<file path="src/rtl/corona_pkg.sv">
// Shared constants, play-area bounds and FSM state type for the
// corona respawn path.
package corona_pkg;

    localparam int NUM_CORONAS = 10;
    localparam int COORD_W     = 11;
    localparam int IDX_W       = 4;

    localparam logic [IDX_W-1:0] NO_CORONA = 4'hF;

    localparam int RESPAWN_FRAMES_DEF = 60;
    localparam int MAX_RETRY_DEF      = 7;

    localparam logic [COORD_W-1:0] PLAY_X_MIN = 11'd32;
    localparam logic [COORD_W-1:0] PLAY_X_MAX = 11'd575;
    localparam logic [COORD_W-1:0] PLAY_Y_MIN = 11'd64;
    localparam logic [COORD_W-1:0] PLAY_Y_MAX = 11'd415;

    typedef enum logic [2:0] {
        ST_IDLE,
        ST_SAMPLE,
        ST_CHECK,
        ST_OFFER,
        ST_GAP
    } state_e;

    function automatic logic [COORD_W-1:0] clamp_coord(
        input logic [COORD_W-1:0] v,
        input logic [COORD_W-1:0] lo,
        input logic [COORD_W-1:0] hi
    );
        if (v < lo) return lo;
        if (v > hi) return hi;
        return v;
    endfunction

endpackage

</file>
<file path="src/rtl/rr_slot_picker.sv">
// Rotating-priority encoder: first set bit of i_eligible searching
// upward from (i_ptr+1) mod N.
module rr_slot_picker
    import corona_pkg::*;
#(
    parameter int N = NUM_CORONAS
) (
    input  logic [N-1:0]     i_eligible,
    input  logic [IDX_W-1:0] i_ptr,
    output logic             o_found,
    output logic [IDX_W-1:0] o_index
);

    int               w_j;
    logic [IDX_W-1:0] w_jj;
    logic [N-1:0]     w_sh;

    // Walk from farthest to nearest so the nearest hit is assigned last.
    always_comb begin
        o_found = 1'b0;
        o_index = '0;
        w_j     = 0;
        w_jj    = '0;
        w_sh    = '0;
        for (int i = N; i >= 1; i--) begin
            w_j = int'(i_ptr) + i;
            if (w_j >= N) w_j = w_j - N;
            w_jj = IDX_W'(w_j);
            w_sh = i_eligible >> w_jj;
            if (w_sh[0]) begin
                o_found = 1'b1;
                o_index = w_jj;
            end
        end
    end

endmodule

</file>
<file path="src/rtl/corona_spawn_scheduler.sv">
// Tracks alive coronas and their respawn cooldowns, and offers at most
// one in-bounds respawn per video frame over a valid/ready handshake.
module corona_spawn_scheduler
    import corona_pkg::*;
#(
    parameter int                 NUM_SLOTS      = NUM_CORONAS,
    parameter int                 RESPAWN_FRAMES = RESPAWN_FRAMES_DEF,
    parameter int                 MAX_RETRY      = MAX_RETRY_DEF,
    parameter logic [COORD_W-1:0] X_MIN          = PLAY_X_MIN,
    parameter logic [COORD_W-1:0] X_MAX          = PLAY_X_MAX,
    parameter logic [COORD_W-1:0] Y_MIN          = PLAY_Y_MIN,
    parameter logic [COORD_W-1:0] Y_MAX          = PLAY_Y_MAX
) (
    input  logic                 i_clk,
    input  logic                 i_reset,
    input  logic                 i_start_of_frame,
    input  logic                 i_enable,
    input  logic                 i_kill_valid,
    input  logic [IDX_W-1:0]     i_kill_index,
    input  logic [COORD_W-1:0]   i_rand_x,
    input  logic [COORD_W-1:0]   i_rand_y,
    input  logic                 i_spawn_ready,
    output logic                 o_spawn_valid,
    output logic [IDX_W-1:0]     o_spawn_index,
    output logic [COORD_W-1:0]   o_spawn_x,
    output logic [COORD_W-1:0]   o_spawn_y,
    output logic [NUM_SLOTS-1:0] o_alive,
    output logic [IDX_W-1:0]     o_alive_count
);

    localparam int CD_W = $clog2(RESPAWN_FRAMES + 1);
    localparam int RT_W = $clog2(MAX_RETRY + 1);
    localparam logic [CD_W-1:0]  CD_LOAD = CD_W'(RESPAWN_FRAMES);
    localparam logic [RT_W-1:0]  RT_MAX  = RT_W'(MAX_RETRY);
    localparam logic [IDX_W-1:0] PTR_RST = IDX_W'(NUM_SLOTS - 1);

    state_e               r_state;
    state_e               w_next;
    logic [NUM_SLOTS-1:0] r_alive;
    logic [CD_W-1:0]      r_cd [NUM_SLOTS];
    logic [IDX_W-1:0]     r_rr_ptr;
    logic [IDX_W-1:0]     r_slot;
    logic [RT_W-1:0]      r_retry;
    logic [COORD_W-1:0]   r_x;
    logic [COORD_W-1:0]   r_y;

    logic [NUM_SLOTS-1:0] w_eligible;
    logic                 w_found;
    logic [IDX_W-1:0]     w_pick;
    logic                 w_in_bounds;
    logic                 w_fire;
    logic                 w_start;

    always_comb begin
        w_eligible = '0;
        for (int i = 0; i < NUM_SLOTS; i++)
            w_eligible[i] = !r_alive[i] && (r_cd[i] == '0);
    end

    rr_slot_picker #(
        .N (NUM_SLOTS)
    ) u_picker (
        .i_eligible (w_eligible),
        .i_ptr      (r_rr_ptr),
        .o_found    (w_found),
        .o_index    (w_pick)
    );

    assign w_in_bounds = (r_x >= X_MIN) && (r_x <= X_MAX) &&
                         (r_y >= Y_MIN) && (r_y <= Y_MAX);
    assign w_fire  = (r_state == ST_OFFER) && i_spawn_ready;
    assign w_start = i_enable && w_found;

    always_comb begin
        w_next = r_state;
        unique case (r_state)
            ST_IDLE:   if (w_start) w_next = ST_SAMPLE;
            ST_SAMPLE: w_next = ST_CHECK;
            ST_CHECK:
                if (w_in_bounds || r_retry >= RT_MAX) w_next = ST_OFFER;
                else w_next = ST_SAMPLE;
            ST_OFFER:  if (i_spawn_ready) w_next = ST_GAP;
            ST_GAP:    if (i_start_of_frame) w_next = ST_IDLE;
            default:   w_next = ST_IDLE;
        endcase
    end

    always_ff @(posedge i_clk or posedge i_reset) begin
        if (i_reset) begin
            r_state  <= ST_IDLE;
            r_slot   <= '0;
            r_retry  <= '0;
            r_x      <= '0;
            r_y      <= '0;
            r_rr_ptr <= PTR_RST;
        end else begin
            r_state <= w_next;
            case (r_state)
                ST_IDLE:
                    if (w_start) begin
                        r_slot  <= w_pick;
                        r_retry <= '0;
                    end
                ST_SAMPLE: begin
                    r_x <= i_rand_x;
                    r_y <= i_rand_y;
                end
                ST_CHECK:
                    if (!w_in_bounds) begin
                        if (r_retry < RT_MAX) begin
                            r_retry <= r_retry + 1'b1;
                        end else begin
                            r_x <= clamp_coord(r_x, X_MIN, X_MAX);
                            r_y <= clamp_coord(r_y, Y_MIN, Y_MAX);
                        end
                    end
                ST_OFFER:
                    if (i_spawn_ready) r_rr_ptr <= r_slot;
                default: ;
            endcase
        end
    end

    // Kills only hit alive slots, so a pending or cooling slot is never reloaded.
    always_ff @(posedge i_clk or posedge i_reset) begin
        if (i_reset) begin
            r_alive <= '0;
            for (int i = 0; i < NUM_SLOTS; i++) r_cd[i] <= '0;
        end else begin
            for (int i = 0; i < NUM_SLOTS; i++) begin
                if (i_kill_valid && i_kill_index == IDX_W'(i) && r_alive[i]) begin
                    r_alive[i] <= 1'b0;
                    r_cd[i]    <= CD_LOAD;
                end else begin
                    if (w_fire && r_slot == IDX_W'(i))
                        r_alive[i] <= 1'b1;
                    if (i_start_of_frame && !r_alive[i] && r_cd[i] != '0)
                        r_cd[i] <= r_cd[i] - 1'b1;
                end
            end
        end
    end

    always_comb begin
        o_alive_count = '0;
        for (int i = 0; i < NUM_SLOTS; i++)
            o_alive_count = o_alive_count + IDX_W'(r_alive[i]);
    end

    assign o_spawn_valid = (r_state == ST_OFFER);
    assign o_spawn_index = r_slot;
    assign o_spawn_x     = r_x;
    assign o_spawn_y     = r_y;
    assign o_alive       = r_alive;

endmodule

</file>
<file path="config.mk">
export PLATFORM = ihp-sg13g2
export DESIGN_NAME = corona_spawn_scheduler
export DESIGN_NICKNAME = d
export VERILOG_FILES = /design/src/rtl/corona_pkg.sv /design/src/rtl/rr_slot_picker.sv /design/src/rtl/corona_spawn_scheduler.sv
export SDC_FILE = /design/constraint.sdc
export NUM_CORES = 1
export LEC_CHECK = 0
export ABC_AREA = 1
export BUFFER_PORTS_ARGS = -buffer_cell sg13g2_buf_2
export CORE_MARGIN = 24
export CORE_UTILIZATION = 55
export CTS_BUF_LIST = sg13g2_buf_4 sg13g2_buf_8
export DETAILED_ROUTE_END_ITERATION = 12
export PLACE_DENSITY = 0.8
export SLEW_MARGIN = 20
export SYNTH_ARGS = -nofsm -noshare
export SYNTH_HDL_FRONTEND = slang
export SYNTH_SLANG_ARGS = --single-unit
</file>
<file path="constraint.sdc">
create_clock -name i_clk -period 2.04 [get_ports i_clk]
set_input_delay 0.204 -clock i_clk [delete_from_list [all_inputs] [get_ports i_clk]]
set_output_delay 0.204 -clock i_clk [all_outputs]
set_load 0.05 [all_outputs]
</file>
Word-level counts from Yosys, hierarchy flattened. Cells that the tools add are included.

Flip-flop bits (word level): 106. Logic and storage cells: 364. Output and inout port bits: 41. Input port bits: 32.

Reduce and logical (&&, ||, !) cells: 127. Eq/ne operators: 30. Order comparisons: 20. Shift operators: 10. Muxes and demuxes: 111. Add/subtract/negate cells: 40.

Operators by type and width (number): 11-bit two-way mux (12); 6-bit two-way mux (20); 10-bit by 4-bit right shift with 1-bit output (10); 4-bit two-way mux (20); 1-bit logical AND (65); 6-bit logical NOT (10); 6-bit nonzero test (10); 6-bit by 1-bit subtractor with 6-bit output (second input constant) (10); 5-bit by 4-bit >= comparator with 1-bit output (second input constant) (10); 1-bit two-way mux (48); 11-bit case mux with 2 select lines (2); 2-bit nonzero test (22); 4-bit subtractor (second input constant) (10); 4-bit by 3-bit == test with 1-bit output (second input constant) (8); 4-bit by 1-bit adder with 4-bit output (6); 4-bit by 3-bit adder with 5-bit output (second input constant) (4); 3-bit two-way mux (6); 4-bit by 2-bit == test with 1-bit output (second input constant) (4); 4-bit == test (second input constant) (4); 4-bit by 4-bit adder with 5-bit output (second input constant) (3); 3-bit case mux with 5 select lines (1); 2-bit inequality test (second input constant) (6); 4-bit AND reduction (3); 11-bit by 6-bit >= comparator with 1-bit output (second input constant) (1); other kinds (28) (43).

Logic depth before layout (Yosys ltp). Gate-level depths: netlist (run 1).

Word-level depth: 17. Mapped depth: 24. Gate-level depth less buffers: 23.

Modules after synthesis. Synthesis (run 1) repeated with hierarchy kept, for this count alone.

Cells, all modules: 918. Area, all modules: 11905.9 sq um.

By module, submodules not included: corona_spawn_scheduler (seq. area each 5192.8 sq um, area each 9512.8 sq um, cells an instance 637, times used 1); rr_slot_picker (seq. area each 0.0 sq um, area each 2393.1 sq um, cells an instance 281, times used 1).

Worst setup path before layout (run 1). OpenSTA, ideal clock, no wires.

Kind: flip-flop to output port. From: reg r_alive[0], in the netlist o_alive[0]. To: out o_alive_count[2]. Path buffers: 0. Cell stages (with the launch flop): 12. Data arrival time: 2.053 ns. Slack: -0.217 ns. Required time: 1.836 ns. Cells stage by stage: dfrbpq_1 > xor2_1 > xnor2_1 > xnor2_1 > xnor2_1 > xnor2_1 > nor2_1 > nor2_1 > xnor2_1 > nand2_1 > a21oi_1 > nor2b_1.

Cells in the longest elaborated chain, start to end: 9.

RTL lines: from (decl) (line corona_spawn_scheduler.sv:39) `logic [NUM_SLOTS-1:0] r_alive;`; from (signal assigned) (line corona_spawn_scheduler.sv:127) `r_alive <= '0;`; from (signal, indexed assignment) (line corona_spawn_scheduler.sv:132) `r_alive[i] <= 1'b0;`; from (signal, indexed assignment) (line corona_spawn_scheduler.sv:136) `r_alive[i] <= 1'b1;`; 1-bit by 1-bit adder with 2-bit output (line corona_spawn_scheduler.sv:147) `o_alive_count = o_alive_count + IDX_W'(r_alive[i]);`; 2-bit by 1-bit adder with 3-bit output (line corona_spawn_scheduler.sv:147); 3-bit by 1-bit adder with 4-bit output (line corona_spawn_scheduler.sv:147); 4-bit by 1-bit adder with 4-bit output (6 in series) (line corona_spawn_scheduler.sv:147); to (decl) (line corona_spawn_scheduler.sv:28) `output logic [IDX_W-1:0] o_alive_count`.

Every way passes these cells.

Worst setup path after layout (run 1). Same ends and word-level chain as after synthesis.

==> impl_metrics.json, run 1 <==
{
  "report.final.setup_viol": 2,
  "min_path_type": "in -> reg",
  "tap_cells": 0,
  "firstDrtPassIters": 5,
  "fin_skew_ns": 0.00442,
  "die_h_um": 196,
  "rows": 38,
  "grt.total_usage": 0.0827,
  "area_growth_pct": 15.2,
  "layout_setup_ws_ns": -0.0363,
  "gp_congestion": 0.557,
  "grt_max_degree": 17,
  "clk_pin_slew_ns": 0.03,
  "fillers": 1087,
  "drv_slew": 0,
  "path_class": "reg -> out",
  "ys_types": 37,
  "drive_gt1_frac": 0.183,
  "vias": 6662,
  "yosysWarnings": 1,
  "syn-cell-area_sq_mm": 0.0121,
  "final_nets": 1129,
  "synth-seq-cells": 106,
  "fin_setup_tns_ns": -0.0655,
  "tightest_slew_ns": 0.363,
  "die_area_sq_mm": 0.0386,
  "final_cell_mix": "nand2_1, inv_1, buf_1, dfrbpq_1, nor2_1",
  "post-route-util": 0.655,
  "hold_viol": 0,
  "cp_max_fo": 2,
  "diodes": 0,
  "r2r_setup_slack_ns": -0.03,
  "grt_pass1_wl_um": 38100,
  "min_period_ns": 2.08,
  "multi_input_area_sq_mm": 0.00598,
  "post_drt_wl_per_cell_um": 23.0,
  "hpwlAfterDp_um": 19200,
  "syn_area_per_cell_sq_um": 13.3,
  "totalWireLength_um": 25300,
  "rsz0062_at_grt": "yes",
  "cts_buffer_depth": 2,
  "cts_sinks": 106,
  "outcome": "finished, violations left",
  "numCtsBuffers": 17,
  "die_w_um": 196,
  "drv_fanout": 1,
  "start_util": 0.569,
  "port_buffers": 72,
  "htree_levels": 4,
  "worstSetupStartpointType": "flop",
  "synth-seq-area-share": 0.429,
  "pre_cts_slack_ns": -0.00245,
  "core_area_sq_mm": 0.0213,
  "synth_cells": 910,
  "first_iter_violations": 425,
  "syn-num-nets": 942,
  "drcViolationCount": 0,
  "violations": "max-fanout violations, negative setup slack",
  "ant_nets": 0,
  "root_buffer": "buf_8",
  "overflow": 0,
  "cap_viol_max_count": 0,
  "relSlewSlack": 0.855,
  "antenna_found_initial": 0,
  "cts_tree": "done",
  "finalCritPeriodShare": 1.02,
  "final_common_cell": "nand2_1",
  "required_ns": 1.84,
  "io_pins": 73,
  "avgViaCountPerCell": 6.05,
  "worstPathArrival_ns": 1.87,
  "register_area_sq_mm": 0.00521,
  "fmax_ghz": 0.482,
  "cp-end-kind": "output pin",
  "clk_latency_ns": 0.23,
  "grt_pass1_vias": 6248
}
critical path: stages (launching register included):
cell and delay (ns):
dfrbpq_2 0.19, xor2_1 0.15, xnor2_1 0.13, xnor2_1 0.17
xnor2_1 0.15, xnor2_1 0.17, nor2_2 0.07, buf_1 0.09
o21ai_1 0.20, nand3_1 0.12, nor2b_2 0.12, buf_8 0.09
synth_stat cells (all sizes together):
cell type | count | share of area
and2 | 5 | 0.0037
nor2b | 8 | 0.0060
o21ai | 84 | 0.063
xnor2 | 11 | 0.013
or2 | 9 | 0.0067
nand2b | 34 | 0.027
a22oi | 5 | 0.0045
inv | 125 | 0.062
nand3b | 5 | 0.0052
nand2 | 168 | 0.11
nor4 | 7 | 0.0072
buf | 22 | 0.024
nor2 | 102 | 0.065
dfrbpq | 106 | 0.43
nor3 | 38 | 0.033
a221oi | 1 | 0.0012
xor2 | 4 | 0.0048
a21oi | 85 | 0.066
a21o | 7 | 0.0075
and3 | 1 | 0.0010
nand4 | 3 | 0.0027
nand3 | 80 | 0.060
cells by family after synthesis:
group	count (synthesis)	synth area share
xor+xnor	15	0.0180
buf+inv	147	0.0857
flops	106	0.429
simple gates	460	0.326
compound gates	182	0.142
per-stage QoR:
| step | cell area, sq um | cells | hold WS, ns |
|---|---|---|---|
| finish | 14000 | 1101 | 0.140 |
| global route | 14000 | 1101 | 0.128 |
| CTS | 13400 | 1044 | 0.127 |
| detailed placement | 12900 | 1013 | 0.278 |
| global placement | 12900 | 1013 | 0.273 |
| floorplan | 12100 | 910 | 0.259 |
path summary, 6_finish.rpt:
| kind | from | end | cells after the start |
|---|---|---|---|
| worst max-delay path | o_alive[0] | o_alive_count[2] | 11 |
| worst min-delay path | i_rand_y[9] | o_spawn_y[9] | 3 |
| worst max register to register | r_cd[33] | r_cd[35] | 25 |
| worst min register to register | r_cd[19] | r_cd[19] | 1 |
| max in group asynchronous | i_reset | o_spawn_y[0] | 4 |
| min in group asynchronous | i_reset | r_cd[52] | 2 |
routing by layer:
metal   part of all wire  routed length, um  GRT usage
Metal2              0.50              12700      0.197
Metal3              0.45              11500      0.140
Metal4             0.043               1100          0
Metal5            0.0013                 34          0
flip-flops by register name, summed over array words and instances, names as in the netlist:
| name | count |
|---|---|
| r_rr_ptr | 4 |
| o_alive | 10 |
| o_spawn_x | 11 |
| r_retry | 3 |
| o_spawn_y | 11 |
| r_cd | 60 |
| r_state | 3 |
| o_spawn_index | 4 |
cell type report:
cell class	count	area share
Inverter	125	0.0545
Clock inverter	6	0.00234
Sequential cell	106	0.373
Timing Repair Buffer	190	0.113
Clock buffer	17	0.0287
Multi-Input combinational cell	657	0.428
what timing repair did:
action,in CTS,in global routing
hold buffers,0,0
resized for setup,6,37
setup endpoints to repair,6,11
pin swaps,5,31
setup buffers,8,57
Power of run 1 is not shown: default switching activity piles up to over one toggle a cycle in this logic, so the estimate is an artifact.
==> inputs of run 2 (changes only) <==
--- a/config.mk
+++ b/config.mk
@@ -5,10 +5,9 @@
 export SDC_FILE = /design/constraint.sdc
 export NUM_CORES = 1
 export LEC_CHECK = 0
-export ABC_AREA = 1
 export BUFFER_PORTS_ARGS = -buffer_cell sg13g2_buf_2
 export CORE_MARGIN = 24
-export CORE_UTILIZATION = 55
+export CORE_UTILIZATION = 56
 export CTS_BUF_LIST = sg13g2_buf_4 sg13g2_buf_8
 export DETAILED_ROUTE_END_ITERATION = 12
 export PLACE_DENSITY = 0.8
==> run 2 against run 1 <==
The flow finishes with violations (max-fanout violations). Setup slack gained 0.056 ns. Core utilization fell by 1.1 points. First-iteration DRC count is 40% higher. Register-to-register slack better by 0.05 ns. Wire length increased by 21%. Sequential share of layout area decreased by 2.5 points. Critical path depth up 1. Clock skew rose by 0.0036 ns. Maximum frequency up 2.7%. Non-clock buffer count grew 30. Die area grew 5.5%. Clock-buffer cell count unchanged. Critical path type is now reg -> reg. Largest cell class unchanged.
==> impl_metrics.json, run 2 <==
{
  "ys_types": 36,
  "whs_ns": 0.130,
  "root_buffer": "buf_8",
  "clk_latency_ns": 0.24,
  "crit_buf_inv": 4,
  "yosysMostFrequentCell": "nand2_1",
  "clk_pin_slew_ns": 0.03,
  "die_h_um": 202,
  "final_nets": 1154,
  "violations": "max-fanout violations",
  "cp-end-kind": "flop",
  "drive_gt1_frac": 0.139,
  "relSlewSlack": 0.790,
  "start_util": 0.570,
  "grt_max_degree": 17,
  "synth_area_leaders": "dfrbpq_1, nand2_1, a21oi_1",
  "regMostFlops": "r_cd",
  "syn_area_per_cell_sq_um": 13.9,
  "worstPathArrival_ns": 2.15,
  "synth_top_cell_by_area": "dfrbpq_1",
  "fillers": 1192,
  "finalCritPeriodShare": 0.991,
  "crit_chain": "buf_8 -> buf_1 -> nand3_1 -> buf_4 -> a21o_1 -> nand4_1 -> a221oi_1 -> nand4_1 -> buf_1 -> o21ai_1 -> nand2_1 -> a21o_1",
  "grt_pass1_wl_um": 47900,
  "port_buffers": 72,
  "metal2Wirelength_um": 15200,
  "fmax_ghz": 0.495,
  "worstSetupStartpointType": "flop",
  "diodes": 0,
  "pre_cts_slack_ns": 0.0210,
  "tightest_slew_ns": 0.526,
  "first_iter_violations": 594,
  "vias": 7639,
  "cts_tree": "done",
  "grt_pass1_vias": 7508,
  "area_growth_pct": 13.0,
  "ir_drop_mv": 12.0,
  "outcome": "finished, violations left",
  "die_area_sq_mm": 0.0407,
  "totalWireLength_um": 30600,
  "path_class": "reg -> reg",
  "fin_setup_tns_ns": 0,
  "synthFlopType": "dfrbpq_1",
  "drv_fanout": 1,
  "min_path_type": "in -> reg",
  "hpwlAfterDp_um": 24700,
  "crit_slowest_cell": "a221oi_1",
  "wl_metal4_um": 2250,
  "rows": 40,
  "cts_sinks": 106,
  "cp_max_fo": 8,
  "synth_cells": 950,
  "ctsHoldBuffers": 0,
  "grt.total_usage": 0.0976,
  "min_period_ns": 2.02,
  "overflow": 0,
  "report.final.setup_viol": 0,
  "p_leak_nw": 601,
  "drv_slew": 0,
  "htree_levels": 4,
  "gp_congestion": 0.607,
  "syn-num-nets": 982,
  "final_cell_mix": "nand2_1, buf_1, dfrbpq_1, o21ai_1, buf_2",
  "yosysWarnings": 1,
  "die_w_um": 202,
  "drcViolationCount": 0,
  "syn-cell-area_sq_mm": 0.0132,
  "yosysTopAreaCellShare": 0.392,
  "critical-path-max-stage-delay_ns": 0.23,
  "register_area_sq_mm": 0.00520,
  "crit_family": "compound AO/OA/AOI/OAI gates",
  "cap_viol_max_count": 0,
  "metal3_length_um": 13000,
  "antenna_found_initial": 0,
  "avgViaCountPerCell": 6.78,
  "final_common_cell": "nand2_1",
  "io_pins": 73,
  "ant_nets": 0,
  "synth-seq-area-share": 0.392,
  "firstDrtPassIters": 4,
  "fin_skew_ns": 0.00805,
  "required_ns": 2.16,
  "synth_common_cells": "nand2_1, dfrbpq_1, a21oi_1",
  "tap_cells": 0,
  "synth-seq-cells": 106,
  "cts_buffer_depth": 2,
  "multi_input_area_sq_mm": 0.00720,
  "largest_reg_flops": 60,
  "numCtsBuffers": 17,
  "power.density_mw_per_mm2": 797,
  "layout_setup_ws_ns": 0.0192,
  "core_area_sq_mm": 0.0232,
  "post_drt_wl_per_cell_um": 27.2,
  "rsz0062_at_grt": "yes",
  "hold_viol": 0
}
## run 2: changes by cell type after synthesis, moves of 17 or more
cell / previous run / this run
inv_1: 110 / 40
nand3_1: 80 / 46
buf_1: 10 / 41
nand2_2: 25 / 2
a221oi_1: 1 / 20
and2_1: 5 / 22
## run 2: repair_timing
item | CTS | global route
setup endpoints to repair | 3 | 11
setup buffers | 3 | 22
pin swaps | 2 | 22
resized for setup | 2 | 26
gates cloned | 0 | 0
## run 2: worst min-delay path: cells and delay by family
family | cells | cell delay [ns]
buffers and inverters | 1 | 0.06
AOI/OAI and AO/OA | 1 | 0.04
and+or+nand+nor | 1 | 0.03
## run 2: final timing paths
check,cells past startpoint,from,end,slack [ns]
min,3,i_rand_y[5],o_spawn_y[5],0.13
min in group asynchronous,3,i_reset,o_alive[1],0.34
max in group asynchronous,4,i_reset,o_spawn_x[0],1.23
min reg2reg,2,o_spawn_x[1],o_spawn_x[1],0.29
max reg2reg,12,r_rr_ptr[0],r_state[0],0.02
max,12,r_rr_ptr[0],r_state[0],0.02
## run 2: cell type report
type | count | share of cell area
Multi-Input combinational cell | 736 | 0.482
Sequential cell | 106 | 0.348
Timing Repair Buffer | 220 | 0.126
Clock buffer | 17 | 0.0268
Inverter | 41 | 0.0153
Clock inverter | 6 | 0.00218
## run 2: report_power, final
| part | internal (W) | switching (W) |
|---|---|---|
| logic | 0.00228 | 0.00374 |
| clock network | 0.000617 | 0.000497 |
| registers | 0.00419 | 0.000596 |
| total | 0.00708 | 0.00484 |
## run 2: through the flow
stage          instances  instance area, sq um  power (W)  utilization
5_1_grt             1126                 15000     0.0126        0.644
3_5_place_dp        1078                 14200     0.0104        0.611
3_3_place_gp        1078                 14200     0.0103        0.611
2_1_floorplan        950                 13200    0.00885            -
4_1_cts             1104                 14600     0.0116        0.630
6_report            1126                 15000     0.0119        0.644
## run 2: per-layer routing
metal   part of all wire  global-route usage  vias up
Metal1                 -                   -     3734
Metal4             0.073             0.00850       15
Metal5            0.0048             0.00135        -
Metal3              0.43               0.149      382
Metal2              0.50               0.242     3508
## run 2: cell families (layout without fill, tap and decap cells)
group           after synthesis  after routing  synth area share
xor+xnor                     31             31            0.0340
buf+inv                     108            284            0.0669
compound gates              239            239             0.179
mux                          11             11            0.0166
simple gates                455            455             0.311
flops                       106            106             0.392
No activity file was read; power rests on OpenSTA's default activity.
==> inputs of run 3 (changes only) <==
--- a/config.mk
+++ b/config.mk
@@ -14,4 +14,5 @@
 export SLEW_MARGIN = 20
 export SYNTH_ARGS = -nofsm -noshare
 export SYNTH_HDL_FRONTEND = slang
+export SYNTH_HIERARCHICAL = 1
 export SYNTH_SLANG_ARGS = --single-unit
==> run 3 against run 2 <==
The run ends with max-fanout violations, negative setup slack unresolved. Synthesized cell count shrank 0.95%. Flip-flop and latch count is the same. Non-clock buffer count grew 82. Combinational power grew 17%. Critical path type unchanged. Largest power group unchanged. Highest routed layer unchanged.
==> impl_metrics.json, run 3 <==
{
  "place_inst": 1142,
  "cts_tree": "done",
  "layout_setup_ws_ns": -0.0636,
  "largest_reg_flops": 60,
  "synth_area_leaders": "dfrbpq_1, o21ai_1, nand2_1",
  "die_area_sq_mm": 0.0406,
  "final_nets": 1239,
  "first_iter_violations": 550,
  "power.density_mw_per_mm2": 813,
  "cts_sinks": 106,
  "synth-seq-area-share": 0.394,
  "grt_max_degree": 17,
  "drv_fanout": 1,
  "grt_pass1_vias": 7344,
  "synthFlopType": "dfrbpq_1",
  "fin_setup_tns_ns": -0.216,
  "yosysWarnings": 4,
  "outcome": "finished, violations left",
  "die_h_um": 201,
  "cts_buffer_depth": 2,
  "drv_slew": 0,
  "synth_cells": 941,
  "report.final.setup_viol": 5,
  "hpwlAfterDp_um": 23600,
  "totalWireLength_um": 30100,
  "antenna_found_initial": 0,
  "r2r_cells": 15,
  "gp_congestion": 0.556,
  "htree_levels": 4,
  "stdcell_count": 1220,
  "hold_viol": 0,
  "vias": 7771,
  "cp-end-kind": "flop",
  "cap_viol_max_count": 0,
  "finalCritPeriodShare": 1.03,
  "ys_types": 36,
  "final_cell_mix": "buf_1, dfrbpq_1, nand2_1, buf_2, o21ai_1",
  "min_path_type": "in -> reg",
  "grt_pass1_wl_um": 46000,
  "clk_latency_ns": 0.24,
  "grt.busiest_layer": "Metal2",
  "cp_max_fo": 7,
  "drcViolationCount": 0,
  "grtUsagemetal3": 0.145,
  "grt.total_usage": 0.0967,
  "syn-num-nets": 973,
  "pre_cts_slack_ns": -0.0338,
  "grtUsagemetal4": 0.00265,
  "hold_depth": 3,
  "ant_nets": 0,
  "clk_pin_slew_ns": 0.03,
  "synth_top_cell_by_area": "dfrbpq_1",
  "area_growth_pct": 20.5,
  "start_util": 0.584,
  "synth-seq-cells": 106,
  "min_period_ns": 2.10,
  "sw_frac_of_total": 0.400,
  "numCtsBuffers": 17,
  "p_leak_nw": 511,
  "die_w_um": 201,
  "core_area_sq_mm": 0.0226,
  "required_ns": 2.16,
  "post_drt_wl_per_cell_um": 24.6,
  "whs_ns": 0.138,
  "yosysTopAreaCellShare": 0.394,
  "clkPwrFrac": 0.089,
  "rows": 39,
  "p_int_w": 0.00774,
  "synth_common_cells": "dfrbpq_1, nand2_1, o21ai_1",
  "p_total_w": 0.0129,
  "path_class": "reg -> reg",
  "use_metal2": 0.251,
  "tightest_slew_ns": 0.517,
  "drive_gt1_frac": 0.140,
  "ir_drop_mv": 13.0,
  "regMostFlops": "r_cd",
  "port_buffers": 72,
  "yosysMostFrequentCell": "dfrbpq_1",
  "final_common_cell": "buf_1",
  "seqPwrFrac": 0.364,
  "avgViaCountPerCell": 6.37,
  "p_sw_w": 0.00516,
  "combPwrFrac": 0.547,
  "worstSetupStartpointType": "flop",
  "tap_cells": 0,
  "fin_skew_ns": 0.00936,
  "violations": "max-fanout violations, negative setup slack",
  "firstDrtPassIters": 4,
  "fmax_ghz": 0.475,
  "root_buffer": "buf_8",
  "worstPathArrival_ns": 2.22,
  "diodes": 0,
  "overflow": 0,
  "relSlewSlack": 0.794,
  "syn-cell-area_sq_mm": 0.0132,
  "syn_area_per_cell_sq_um": 14.0,
  "rsz0062_at_grt": "yes",
  "io_pins": 73
}
run 3: worst paths after layout:
kind / end / slack [ns] / from
max: o_spawn_index[1] / -0.06 / r_cd[32]
min: o_spawn_y[6] / 0.14 / i_rand_y[6]
max reg2reg: o_spawn_index[1] / -0.06 / r_cd[32]
min reg2reg: o_spawn_x[0] / 0.28 / o_spawn_x[0]
max in group asynchronous: r_cd[40] / 1.27 / i_reset
min in group asynchronous: r_cd[42] / 0.25 / i_reset
run 3: cell families (layout without fill, tap and decap cells):
family	count (synthesis)	in the layout	share of synthesized area
muxes	26	26	0.0403
AOI/OAI and AO/OA	225	225	0.171
and+or+nand+nor	422	422	0.280
buffers and inverters	121	400	0.0693
xor gates and xnor gates	41	41	0.0452
DFF	106	106	0.394
run 3: area by class of cell:
cell class | count | area [sq um]
Clock buffer | 17 | 401
Clock inverter | 15 | 81.6
Fill cell | 1100 | 6700
Inverter | 66 | 368
Multi-Input combinational cell | 714 | 7220
Sequential cell | 106 | 5210
Timing Repair Buffer | 302 | 2600
run 3: metal layers:
layer,wire (um),up-vias
Metal1,-,3909
Metal3,12800,365
Metal2,15200,3495
Metal5,9,-
Metal4,1970,2
run 3: timing repair:
action | 4_1_cts | 5_1_grt
pin swaps | 4 | 47
setup buffers | 22 | 27
setup endpoints to repair | 9 | 16
hold buffers | 0 | 0
gates resized for setup | 8 | 34
run 3: critical path, cell delays in order, from the launching register on:
cell      delay, ns
dfrbpq_1       0.17
or3_1          0.18
nor4_2         0.17
nor2b_2        0.15
buf_8          0.09
buf_8          0.07
nand2b_1       0.07
a22oi_1        0.07
a221oi_1       0.20
o21ai_1        0.13
and4_1         0.11
nand4_1        0.05
nand2_2        0.07
nor4_2         0.17
buf_8          0.12
mux2_1         0.15
run 3: per-stage QoR:
step | utilization | cell area [sq um]
final | 0.703 | 15900
after detailed placement | 0.659 | 14900
after CTS | 0.689 | 15600
after global placement | 0.659 | 14900
after floorplan | - | 13200
after global routing | 0.703 | 15900
run 3: power by group through the flow:
stage | logic [W] | clock network, W | registers, W
after floorplan | 0.00408 | 0 | 0.00510
after global placement | 0.00642 | 0 | 0.00466
after detailed placement | 0.00654 | 0 | 0.00469
after CTS | 0.00668 | 0.00115 | 0.00467
after global routing | 0.00763 | 0.00123 | 0.00478
final | 0.00706 | 0.00114 | 0.00470
